## src/rtl/pwm_capture_if.sv

```systemverilog
// Measurement bus of the PWM capture block: the raw PWM line in, the measurement and stuck status out.
// The capture block uses the master modport; the status/control consumer uses the slave modport.
interface pwm_capture_if #(
  parameter int W = 16
);
  logic         pwm_in;
  logic [W-1:0] period;
  logic [W-1:0] high_time;
  logic         valid;
  logic         stuck;
  logic         stuck_level;

  modport master (
    input  pwm_in,
    output period, high_time, valid, stuck, stuck_level
  );

  modport slave (
    output pwm_in,
    input  period, high_time, valid, stuck, stuck_level
  );
endinterface

```

## src/rtl/pwm_capture.sv

```systemverilog
// Measures the period and high time of an asynchronous PWM input, and flags an input that has stopped toggling.
// Latency: valid and data appear on the 3rd clock edge that samples pwm_in high after a low phase.
// No backpressure: valid is a one-cycle strobe and the consumer must capture it.
module pwm_capture #(
  parameter int W       = 16,
  parameter int TIMEOUT = 1000
) (
  input  logic          clk_in,
  input  logic          rst_n,
  pwm_capture_if.master bus
);
  typedef enum logic [1:0] {IDLE, ARMED_HI, LOW, RUN_HI} state_t;

  localparam logic [W-1:0] CNT_MAX = '1;
  localparam logic [W-1:0] TO      = W'(TIMEOUT);

  state_t       state, state_nxt;
  logic         s1, s, s_d;
  logic [2:0]   prime;
  logic [W-1:0] cnt, hi, idle;
  logic         rise, fall, timeout_hit, publish;

  always_ff @(posedge clk_in or negedge rst_n) begin
    if (!rst_n) begin
      s1    <= 1'b0;
      s     <= 1'b0;
      s_d   <= 1'b0;
      prime <= 3'b000;
    end else begin
      s1    <= bus.pwm_in;
      s     <= s1;
      s_d   <= s;
      prime <= {prime[1:0], 1'b1};
    end
  end

  // Edges are ignored until s_d holds a real sample, so a line that is high at reset release does not look like a rise.
  assign rise        = prime[2] & s & ~s_d;
  assign fall        = prime[2] & ~s & s_d;
  assign timeout_hit = ~(rise | fall) & (idle == TO - 1'b1);

  always_ff @(posedge clk_in or negedge rst_n) begin
    if (!rst_n) begin
      cnt  <= '0;
      hi   <= '0;
      idle <= '0;
    end else begin
      if (rise)
        cnt <= W'(1);
      else if (cnt != CNT_MAX)
        cnt <= cnt + 1'b1;

      if (fall)
        hi <= cnt;

      if (rise | fall)
        idle <= '0;
      else if (idle != TO)
        idle <= idle + 1'b1;
    end
  end

  always_comb begin
    state_nxt = state;
    publish   = 1'b0;
    if (timeout_hit) begin
      state_nxt = IDLE;
    end else begin
      case (state)
        IDLE:     if (rise) state_nxt = ARMED_HI;
        ARMED_HI: if (fall) state_nxt = LOW;
        LOW: begin
          if (rise) begin
            state_nxt = RUN_HI;
            publish   = 1'b1;
          end
        end
        RUN_HI:   if (fall) state_nxt = LOW;
        default:  state_nxt = IDLE;
      endcase
    end
  end

  always_ff @(posedge clk_in or negedge rst_n) begin
    if (!rst_n) begin
      state           <= IDLE;
      bus.period      <= '0;
      bus.high_time   <= '0;
      bus.valid       <= 1'b0;
      bus.stuck       <= 1'b0;
      bus.stuck_level <= 1'b0;
    end else begin
      state     <= state_nxt;
      bus.valid <= publish;
      if (publish) begin
        bus.period    <= cnt;
        bus.high_time <= hi;
      end
      if (rise | fall) begin
        bus.stuck <= 1'b0;
      end else if (timeout_hit) begin
        bus.stuck       <= 1'b1;
        bus.stuck_level <= s;
      end
    end
  end
endmodule

```

## src/flat_wrapper.sv

```systemverilog
// flat-port wrapper written by rule: the top's interface ports become plain ports
module pwm_capture_flat 
#(
  parameter int W       = 16,
  parameter int TIMEOUT = 1000
)
  (clk_in, rst_n, bus_pwm_in, bus_period, bus_high_time, bus_valid, bus_stuck, bus_stuck_level);
  pwm_capture_if #(.W(W)) bus_i ();
  input  logic clk_in;
  input  logic rst_n;
  input wire logic [$bits(bus_i.pwm_in)-1:0] bus_pwm_in;
  output wire logic [$bits(bus_i.period)-1:0] bus_period;
  output wire logic [$bits(bus_i.high_time)-1:0] bus_high_time;
  output wire logic [$bits(bus_i.valid)-1:0] bus_valid;
  output wire logic [$bits(bus_i.stuck)-1:0] bus_stuck;
  output wire logic [$bits(bus_i.stuck_level)-1:0] bus_stuck_level;
  assign bus_i.pwm_in = bus_pwm_in;
  assign bus_period = bus_i.period;
  assign bus_high_time = bus_i.high_time;
  assign bus_valid = bus_i.valid;
  assign bus_stuck = bus_i.stuck;
  assign bus_stuck_level = bus_i.stuck_level;
  pwm_capture #(.W(W), .TIMEOUT(TIMEOUT)) u_core (.clk_in(clk_in), .rst_n(rst_n), .bus(bus_i));
endmodule
```

## config.mk

```make
export PLATFORM = asap7
export DESIGN_NAME = pwm_capture_flat
export DESIGN_NICKNAME = d
export VERILOG_FILES = /design/src/rtl/pwm_capture_if.sv /design/src/rtl/pwm_capture.sv /design/src/flat_wrapper.sv
export SDC_FILE = /design/constraint.sdc
export NUM_CORES = 1
export LEC_CHECK = 0
export ABC_AREA = 1
export BUFFER_PORTS_ARGS = -buffer_cell BUFx2_ASAP7_75t_R
export CAP_MARGIN = 5
export CORE_ASPECT_RATIO = 1.75
export CORE_UTILIZATION = 40
export CORNER = TC
export CTS_CLUSTER_DIAMETER = 30
export DETAILED_ROUTE_END_ITERATION = 6
export GPL_TIMING_DRIVEN = 0
export HOLD_SLACK_MARGIN = 15.0
export PLACE_DENSITY_LB_ADDON = 0.2
export SLEW_MARGIN = 20
export SYNTH_ARGS = -nofsm -noshare
export SYNTH_HDL_FRONTEND = slang
export SYNTH_SLANG_ARGS = --single-unit
```

## constraint.sdc

```tcl
# times in ps, capacitances in fF
create_clock -name clk_in -period 710 [get_ports clk_in]
set_input_delay 142 -clock clk_in [delete_from_list [all_inputs] [get_ports clk_in]]
set_output_delay 142 -clock clk_in [all_outputs]
set_load 0.5 [all_outputs]
```

== Word level (Yosys, flattened, before mapping) ==
Index checks and enable logic that the tools add are counted.
W data, S select, Z words.
Storage, ports and cells
  input port bits: 3
  flip-flop bits (word level): 91
Operators by class
  bitwise gates (word level): 9
  mux-type cells: 14
  equal/unequal tests: 9
  reduce and logical (&&, ||, !) cells: 7
  add/sub/neg operators: 2
Operators by type and width (number)
  $mux W16: 4
  $add A16 B1 Y16 const B: 2
  $eq A16 B10 Y1 const B: 1
  $ne A16 B10 Y1 const B: 1
  $ne A16 B16 Y1 const B: 1
  $ne A3 B1 Y1 const B: 3
  $mux W2: 4
  $pmux W2 S3: 1
  $reduce_bool A2 Y1: 3
  $and A1 B1 Y1: 5
  $mux W1: 5
  $eq A2 B2 Y1 const B: 2
  $not A1 Y1: 3
  $reduce_and A3 Y1: 1
  $eq A2 B1 Y1 const B: 1
  $logic_not A2 Y1: 1
  $reduce_and A2 Y1: 1
  $reduce_or A2 Y1: 1
  $or A1 B1 Y1: 1

== Depth between registers and ports, before layout ==
Gate-level depths: netlist of run 1.
  depth in word-level cells: 8
  gate-level depth with buffers: 8

== Least setup slack after synthesis of run 1 ==
No wires, ideal clock.
  kind: flip-flop to flip-flop
  from: reg u_core.s
  to: reg, netlist name u_core.bus.period[11]
  required time: 691.3 ps
  setup time: 18.7 ps
  clock period less this slack: 247.0 ps
  data arrival time: 228.2 ps
  setup slack: 463.0 ps
  cell stages (with the launch flop): 8
  cells stage by stage: DFFASRHQNx1 -> NOR2x2 -> NAND2x2 -> OR3x2 -> BUFx12f -> BUFx12f -> NOR2x1 -> AO21x2
On the way
  cells in the longest elaborated chain, start to end: 7
  elaborated cells between the ends (all ways): 11
  classes of those cells: mux (3); bitwise (8)
RTL lines
  from (decl): RTL line pwm_capture.sv:18  | logic s1, s, s_d;
  from (signal assigned): RTL line pwm_capture.sv:26  | s <= 1'b0;
  from (signal assigned): RTL line pwm_capture.sv:31  | s <= s1;
  $not A1 Y1: RTL line pwm_capture.sv:39  | assign fall = prime[2] & ~s & s_d;
  $and A1 B1 Y1 (2 in a row): RTL line pwm_capture.sv:39
  $or A1 B1 Y1: RTL line pwm_capture.sv:40  | assign timeout_hit = ~(rise | fall) & (idle == TO - 1'b1);
  $not A1 Y1 (no source line)
  $and A1 B1 Y1: RTL line pwm_capture.sv:40
  $mux W1 *: RTL line pwm_capture.sv:66  | if (timeout_hit) begin
Every way passes the cells marked *; elsewhere a longest branch is shown, timed or not.
A chain may end at the register's enable or synchronous reset.

== Worst setup path after layout of run 1 ==
  from: reg, netlist name u_core.bus.period[1]
  to: out bus_period[1]
RTL lines
  to (decl): RTL line flat_wrapper.sv:12  | output wire logic [$bits(bus_i.period)-1:0] bus_period;
No word-level cell between the ends.

==> flow_summary.ini, run 1 <==
[run_status]
outcome = finished, final reports clean

[floorplanning]
dieArea_um2 = 231.8
std_cell_rows = 64
pin_count = 38
die_y_um = 19.41
initial_core_util_pct = 40.56
dieWidth_um = 11.95
fp.coreArea_um2 = 170.8

[global_route]
grt_max_degree = 37
grt_pass1_vias = 4145
grt-ovfl-total = 0
grt_use_total_pct = 6.785
grt_pass1_wl_mm = 1.991

[setup_path]
critPathSlowestCell = DFFASRHQNx1
cp-end-kind = output pin
critical_path.max_stage_delay_ps = 60
arrival_ps = 161
worstPathMaxFanout = 2
crit_chain = INVx1, BUFx2
crit_required_ps = 568
worstSetupPathType = flop to output pin
start_kind = flop

[clocking]
cts.repair.resized = 0
cts-buffers-inserted = 9
cts_setup_buffers = 0
clock_latency_ps = 66
root_buffer = BUFx4
clock_path_buffers = 2
cts_sinks = 91
cts_tree = done
postCtsHoldBufs = 0
htree_levels = 3
clkSlewWorstSetupHoldPaths_ps = 27

[sta]
hold_violations = 0
slew_headroom_pct = 71.25
fin_tns_setup_ps = 0
max_freq_mhz = 3305
hold_ws_ps = 41.94
worst_pin_slew_ps = 91.99
setup_viol = 0
fin_crit_sh_pct = 42.61
rsz0062_at_grt = no
slew_viol_final = 0
timing.final.crit_period_ps = 302.6
skew_ps = 5.333

[placed_design]
io_buffers = 37
gp_congestion = 0.5829
hpwl_um = 953.4

[synthesis]
synthArstFlopShare_pct = 100.0
yosys_warnings = 1
synth_area_leaders = DFFASRHQNx1 (50%), NOR2x1 (9.5%), INVx1 (4.9%)
synth_top_area_share_pct = 49.81
yosysUniqueCellTypes = 27
synth_cells = 467
seq_area_frac_synth_pct = 49.81
synth.avg_cell_area_um2 = 0.1483
ys_seq_elements = 91
yosysTopAreaCell = DFFASRHQNx1
syn-cell-area_um2 = 69.26
synth_ff_type = DFFASRHQNx1

[drt]
post-route-drc-count = 0
avgRoutedWirePerCell_um = 1.617
routed_wl_mm = 1.198
dr.pass1.iters = 3
drt_first_iter_violations = 83
m4_length_um = 48
ant_nets = 0
vias_per_cell = 5.521
drt-m2-wl_um = 379
vias = 4091
wl_m3_um = 736

[cells_and_area]
final_common_cell = TIEHIx1
antenna-diode-count = 0
mostFrequentLayoutCells = TIEHIx1 (92), DFFASRHQNx1 (91), INVx1 (78)
area_growth_pct = 18.42
layout-drive-gt1-share_pct = 24.96
fin_nets = 611

[power_and_ir_drop]
p_leak_nw = 58.35
ir_worst_vdd_mv = 1.447
powerDensity_nw_per_um2 = 4116

[flow_run]
drv_cap = 0

[min_path]
hp-class = flop to flop
==> cell type report <==
type	count	area, um2
fill	911	88.75
sequential	91	34.50
multi-input combinational	274	28.33
tie	92	4.024
tap	128	3.732
inverter	79	3.470
timing repair buffer	39	3.353
buffer	22	2.916
clock buffer	13	1.443
clock inverter	3	0.2479
==> critical path, delay by kind of cell, from the launching register on <==
family / cells / cell delay [ps]
buf+inv: 2 / 36
flops: 1 / 60
==> metal layers <==
metal | part of all wire (%) | up-vias | GRT usage (%)
M5 | 2.8 | 0 | 2.214
M4 | 4.0 | 31 | 1.313
M7 | 0 | - | 0
M1 | - | 1618 | -
M2 | 32 | 2327 | 12.36
M3 | 61 | 115 | 16.45
M6 | 0 | 0 | 0
==> cell usage after synthesis (2+ instances only) <==
master / number
NOR2x1: 75
DFFASRHQNx1: 91
AND4x1: 4
NAND2x1: 39
AND2x2: 14
NOR2x2: 7
NAND2x2: 7
INVx1: 78
BUFx3: 3
NAND3x1: 10
AND3x1: 10
BUFx12f: 4
AO21x1: 23
BUFx2: 8
XNOR2x2: 2
BUFx6f: 7
AO21x2: 20
NOR3x1: 4
XOR2x2: 8
OAI21x1: 19
AOI21x1: 14
OA21x2: 15
==> where the power goes <==
part           internal [mW]  leakage (nW)  switching, mW
clock network         0.0381          2.04         0.0505
registers              0.139          14.1         0.0185
logic                 0.0453          42.2         0.0457
total                  0.223          58.3          0.115
==> logic make-up after synthesis <==
group	share of synthesized area, %
buffers and inverters	9.221
DFF	49.81
AOI/OAI and AO/OA	13.81
xor gates and xnor gates	2.316
and+or+nand+nor	24.78
other	0.06316
==> metrics by stage <==
step                      std cells  area [um2]  utilization [%]  worst slack [ps]  total power [mW]
after floorplan                 558       73.24                -             463.1            0.2256
final                           741       82.01            48.03             407.4            0.3375
after detailed placement        725       80.32            47.04             445.1            0.2533
after global placement          723       79.67            46.65             404.1            0.2512
after global routing            741       82.01            48.03             397.6            0.3505
after CTS                       741       82.01            48.03             403.9            0.3412
==> final timing paths <==
path                                            from                      end  slack, ps  cells after the start
worst max-delay path            u_core.bus.period[1]            bus_period[1]        407                      2
worst min-delay path                 u_core.prime[1]          u_core.prime[2]         42                      1
worst max register to register         u_core.cnt[1]            u_core.cnt[9]        437                      6
worst min register to register       u_core.prime[1]          u_core.prime[2]         42                      1
max in group asynchronous                      rst_n    u_core.bus.period[10]        522                      3
min in group asynchronous                      rst_n  u_core.bus.high_time[1]         76                      1
==> state kept, by name (all words and copies together) (netlist names) <==
register,count
u_core.bus.high_time,16
u_core.hi,16
u_core.state,2
u_core.bus.period,16
u_core.cnt,16
u_core.bus.stuck_level,1
u_core.s,1
u_core.idle,16
u_core.s_d,1
u_core.bus.valid,1
u_core.s1,1
u_core.prime,3
u_core.bus.stuck,1
(Power assumes the default switching activity.)
==> run 2, diff against run 1 <==
Clock period 710 ps to 265 ps, I/O delays scaled along.
==> run 2 against run 1 <==
Net effect: combinational power grew to 2.9 times the previous value; sequential share of layout area shrank 1.1 points; utilization grew 1.3 points; critical endpoint is now u_core.cnt[10]; largest cell class unchanged; critical path type is now flop to flop; routed wire length grew 2.8%; worst setup slack lost 400 ps; highest routed layer unchanged; final cell count grew 3.2%; clock skew shrank 0.34 ps; die area is the same; via count grew 2.8%.
==> flow_summary.ini, run 2 (synthesis gave the netlist of run 1 again) <==
[run_status]
outcome = finished, final reports clean

[global_route]
grtUsagem4_pct = 1.366
grt_max_degree = 37
grt_use_total_pct = 6.827
grt_pass1_wl_mm = 2.002
use_m2_pct = 12.39
grtUsagem3_pct = 16.57
grt_pass1_vias = 4177
busiest_layer = M3
grt-ovfl-total = 0

[sta]
worst_pin_slew_ps = 114.8
fin_crit_sh_pct = 96.34
slew_viol_final = 0
timing.final.crit_period_ps = 255.3
setup_viol = 0
slew_headroom_pct = 64.14
max_freq_mhz = 3917
setup_slack_ps = 9.694
hold_violations = 0
skew_ps = 4.997

[setup_path]
crit_required_ps = 324
cp_top_family = simple AND/OR/NAND/NOR gates
arrival_ps = 314
worstPathMaxFanout = 10
crit_chain = NOR2x2, NAND2x2, NOR3x2, NAND2x2, BUFx12f, OAI21x1
reg2regPathDepth = 6
start_kind = flop
cpMostUsedCell = NAND2x2
critPathSlowestCell = DFFASRHQNx1
path_depth = 6
worstSetupPathType = flop to flop
critical_path.max_stage_delay_ps = 83
cp-end-kind = flop
critPathBufInv = 1

[floorplanning]
die_y_um = 19.41
fp.coreArea_um2 = 170.8
dieWidth_um = 11.95
initial_core_util_pct = 40.56
dieArea_um2 = 231.8
std_cell_rows = 64
pin_count = 38

[placed_design]
gp_congestion = 0.5829
hpwl_um = 953.4
pre_cts_slack_ps = 0.1339
io_buffers = 37
placed_cells = 725

[cells_and_area]
final_common_cell = TIEHIx1
layout-drive-gt1-share_pct = 27.94
final_cell_count_no_fill = 765
area_growth_pct = 21.56
mostFrequentLayoutCells = TIEHIx1 (92), DFFASRHQNx1 (91), INVx1 (78)
antenna-diode-count = 0
fin_nets = 635

[drt]
dr.pass1.iters = 3
post-route-drc-count = 0
ant_nets = 0
drt_first_iter_violations = 69
vias_per_cell = 5.495
vias = 4204
avgRoutedWirePerCell_um = 1.610
routed_wl_mm = 1.232

[flow_run]
drv_cap = 0

[min_path]
hp-class = primary input to flop
whs_path_depth = 3

[power_and_ir_drop]
p_total_mw = 0.9211
ir_worst_vdd_mv = 3.853
powerDensity_nw_per_um2 = 10940
p_leak_nw = 62.44

[clocking]
cts_sinks = 91
clock_path_buffers = 2
clkSlewWorstSetupHoldPaths_ps = 25
cts-buffers-inserted = 9
clock_latency_ps = 66
htree_levels = 3
root_buffer = BUFx4
cts_tree = done
[run 2: changes by cell type in the layout (fill, tap and decap cells not counted), sizes merged]
cell | before | now
BUF | 74 | 98
[run 2: path summary, 6_finish.rpt]
check	startpoint	endpoint	slack [ps]
worst max-delay path	u_core.cnt[0]	u_core.cnt[10]	10
worst min-delay path	bus_pwm_in	u_core.s1	20
worst max register to register	u_core.cnt[0]	u_core.cnt[10]	10
worst min register to register	u_core.prime[1]	u_core.prime[2]	43
max in group asynchronous	rst_n	u_core.bus.period[2]	176
min in group asynchronous	rst_n	u_core.bus.high_time[7]	25
[run 2: timing repair]
item / 4_1_cts / 5_1_grt
resized for setup: 0 / 4
pin swaps: 2 / 4
hold endpoints to repair: 26 / 0
setup buffers: 3 / 14
setup endpoints to repair: 26 / 32
hold buffers: 5 / 0
cloned: 0 / 2
[run 2: per-stage QoR]
stage	TNS, ps	hold slack (ps)	utilization, %	area [um2]
global route	-0.1735	14.85	49.30	84.18
global placement	0	46.80	46.65	79.67
floorplan	0	31.84	-	73.24
detailed placement	0	47.38	47.04	80.32
finish	0	19.60	49.30	84.18
CTS	0	16.98	48.39	82.64
[run 2: per-layer routing]
layer  share of wire, %  routed length (um)
M7                    0                   0
M6                    0                   0
M5                  2.8                  35
M4                  3.8                  47
M3                   62                 760
M2                   31                 388
[run 2: cell type report]
| type | instances | area (um2) |
|---|---|---|
| Buffer | 22 | 2.916 |
| Clock buffer | 13 | 1.443 |
| Clock inverter | 3 | 0.2479 |
| Fill cell | 913 | 86.58 |
| Inverter | 79 | 3.470 |
| Multi-Input combinational cell | 274 | 28.39 |
| Sequential cell | 91 | 34.50 |
| Tap cell | 128 | 3.732 |
| Tie cell | 92 | 4.024 |
| Timing Repair Buffer | 63 | 5.468 |
[run 2: tightest hold or removal path: cells and delay by family]
family	cells	cell delay (ps)
buffers and inverters	3	49
[run 2: where the power goes]
part	switching (mW)	total, mW	internal (mW)
logic	0.132	0.265	0.133
clock network	0.137	0.239	0.102
registers	0.0439	0.417	0.373
total	0.313	0.921	0.609
==> run 3, diff against run 2 <==
Settings changed: CORE_UTILIZATION 40 to 50.
==> run 3 against run 2 <==
Net effect: clock skew rose by 0.18 ps; register-to-register slack is essentially flat; final cell count is 3.1% lower; first-iteration DRC count up 38%; final area shrank 1.7%; sequential cell count unchanged; worst setup slack got worse by 0.84 ps; critical endpoint is now u_core.bus.period[11].
==> flow_summary.ini, run 3 (synthesis gave the netlist of run 1 again) <==
[power_and_ir_drop]
pwr-share-clk_pct = 26.0
p_comb_share_pct = 27.9
p_leak_nw = 60.12
ir_worst_vdd_mv = 3.071
pwr-share-seq_pct = 46.1
swShare_pct = 33.58
p_sw_mw = 0.3043
powerDensity_nw_per_um2 = 10950
p_int_mw = 0.6018

[setup_path]
reg2reg_to = u_core.bus.period[11]
start_kind = flop
endpoint = u_core.bus.period[11]
crit_start = u_core.prime[2]
reg2regPathDepth = 7
worstPathMaxFanout = 10
r2r-start = u_core.prime[2]
crit_required_ps = 317
arrival_ps = 308
ff2ff_setup_slack_ps = 9
worstSetupPathType = flop to flop
cp-end-kind = flop

[cells_and_area]
post-route-util_pct = 60.71
fin_nets = 625
stdcell_area_um2 = 82.74
final.fill_count = 756
layout-drive-gt1-share_pct = 26.63
mostFrequentLayoutCells = TIEHIx1 (92), DFFASRHQNx1 (91), INVx1 (78)
final_common_cell = TIEHIx1
final_cell_count_no_fill = 741
area_growth_pct = 19.47
antenna-diode-count = 0

[sta]
max_freq_mhz = 3904
worst_pin_slew_ps = 125.2
fin_tns_setup_ps = 0
rsz0062_at_grt = no
hold_violations = 0
setup_viol = 0
slew_viol_final = 0
fin_crit_sh_pct = 96.66
skew_ps = 5.182
slew_headroom_pct = 60.87
timing.final.crit_period_ps = 256.1

[clocking]
cts_tree = done
clkSlewWorstSetupHoldPaths_ps = 27
cts-buffers-inserted = 9
clock_path_buffers = 2
clock_latency_ps = 66
cts.repair.resized = 0
htree_levels = 3
cts_sinks = 91
root_buffer = BUFx4

[floorplanning]
fp.coreArea_um2 = 136.3
std_cell_rows = 57
pin_count = 38
dieArea_um2 = 191.4
die_y_um = 17.57
initial_core_util_pct = 50.81
dieWidth_um = 10.90

[drt]
dr.pass1.iters = 3
vias = 4077
routed_wl_mm = 1.151
drt_first_iter_violations = 95
wl_m3_um = 715
drt-m2-wl_um = 359
avgRoutedWirePerCell_um = 1.553
ant_nets = 0
vias_per_cell = 5.502
post-route-drc-count = 0
m4_length_um = 43

[flow_run]
drv_cap = 0

[global_route]
grt-ovfl-total = 0
grt_pass1_vias = 4111
grt_use_total_pct = 7.829
grt_pass1_wl_mm = 1.904
grt_max_degree = 34

[placed_design]
gp_congestion = 0.5774
placed_cells = 711
io_buffers = 37
hpwl_um = 915.3
dpl_cell_area_um2 = 79.91

[run_status]
outcome = finished, final reports clean

[min_path]
hp-class = primary input to asynchronous set/reset pin
-- run 3: through the flow --
step	hold slack, ps	power (mW)	setup WS [ps]
6_report	23.79	0.9062	8.851
3_3_place_gp	46.81	0.6707	-4.512
4_1_cts	17.30	0.9134	0.9443
3_5_place_dp	47.15	0.6773	-6.607
5_1_grt	21.25	0.9395	0.4627
2_1_floorplan	31.84	0.6044	18.05
-- run 3: routing by layer --
layer	vias to the layer above	global-route usage, %	part of all wire [%]
M1	1646	-	-
M2	2288	13.17	31
M3	107	20.15	62
M4	36	1.658	3.7
M5	0	2.422	2.7
M6	0	0	0
M7	-	0	0
-- run 3: worst min path at each step --
stage	from	endpoint	slack [ps]	cells after the start
floorplan	rst_n	u_core.bus.high_time[0]	32	0
global placement	u_core.prime[0]	u_core.prime[1]	47	1
detailed placement	u_core.prime[0]	u_core.prime[1]	47	1
CTS	bus_pwm_in	u_core.s1	17	3
global route	rst_n	u_core.bus.high_time[6]	21	4
finish	rst_n	u_core.bus.high_time[6]	24	4
-- run 3: critical path, cell delays in order (launching register included) --
cell	delay [ps]
DFFASRHQNx1	75
NOR2x2	18
NAND2x2	16
OR3x2	44
BUFx12f	24
BUFx12f	24
NOR2x1	13
AO21x2	20
-- run 3: layout make-up --
cell class                      count  area [um2]  area share (%)
Buffer                             22       2.916           3.524
Clock buffer                       13       1.443           1.744
Clock inverter                      3      0.2479          0.2996
Inverter                           79       3.470           4.194
Multi-Input combinational cell    274       28.33           34.24
Sequential cell                    91       34.50           41.69
Tap cell                          114       3.324           4.018
Tie cell                           92       4.024           4.863
Timing Repair Buffer               53       4.491           5.427
-- run 3: power by group through the flow --
stage	sequential, mW	combinational, mW	clock, mW
2_1_floorplan	0.425	0.180	0
3_3_place_gp	0.432	0.239	0
3_5_place_dp	0.432	0.245	0
4_1_cts	0.419	0.256	0.239
5_1_grt	0.422	0.269	0.249
6_report	0.418	0.253	0.235
-- run 3: repair_timing --
action,in CTS,in global routing
setup buffers,2,6
gates cloned,0,0
hold endpoints to repair,29,1
hold buffers,5,1
setup endpoints to repair,27,13
pin swaps,0,2
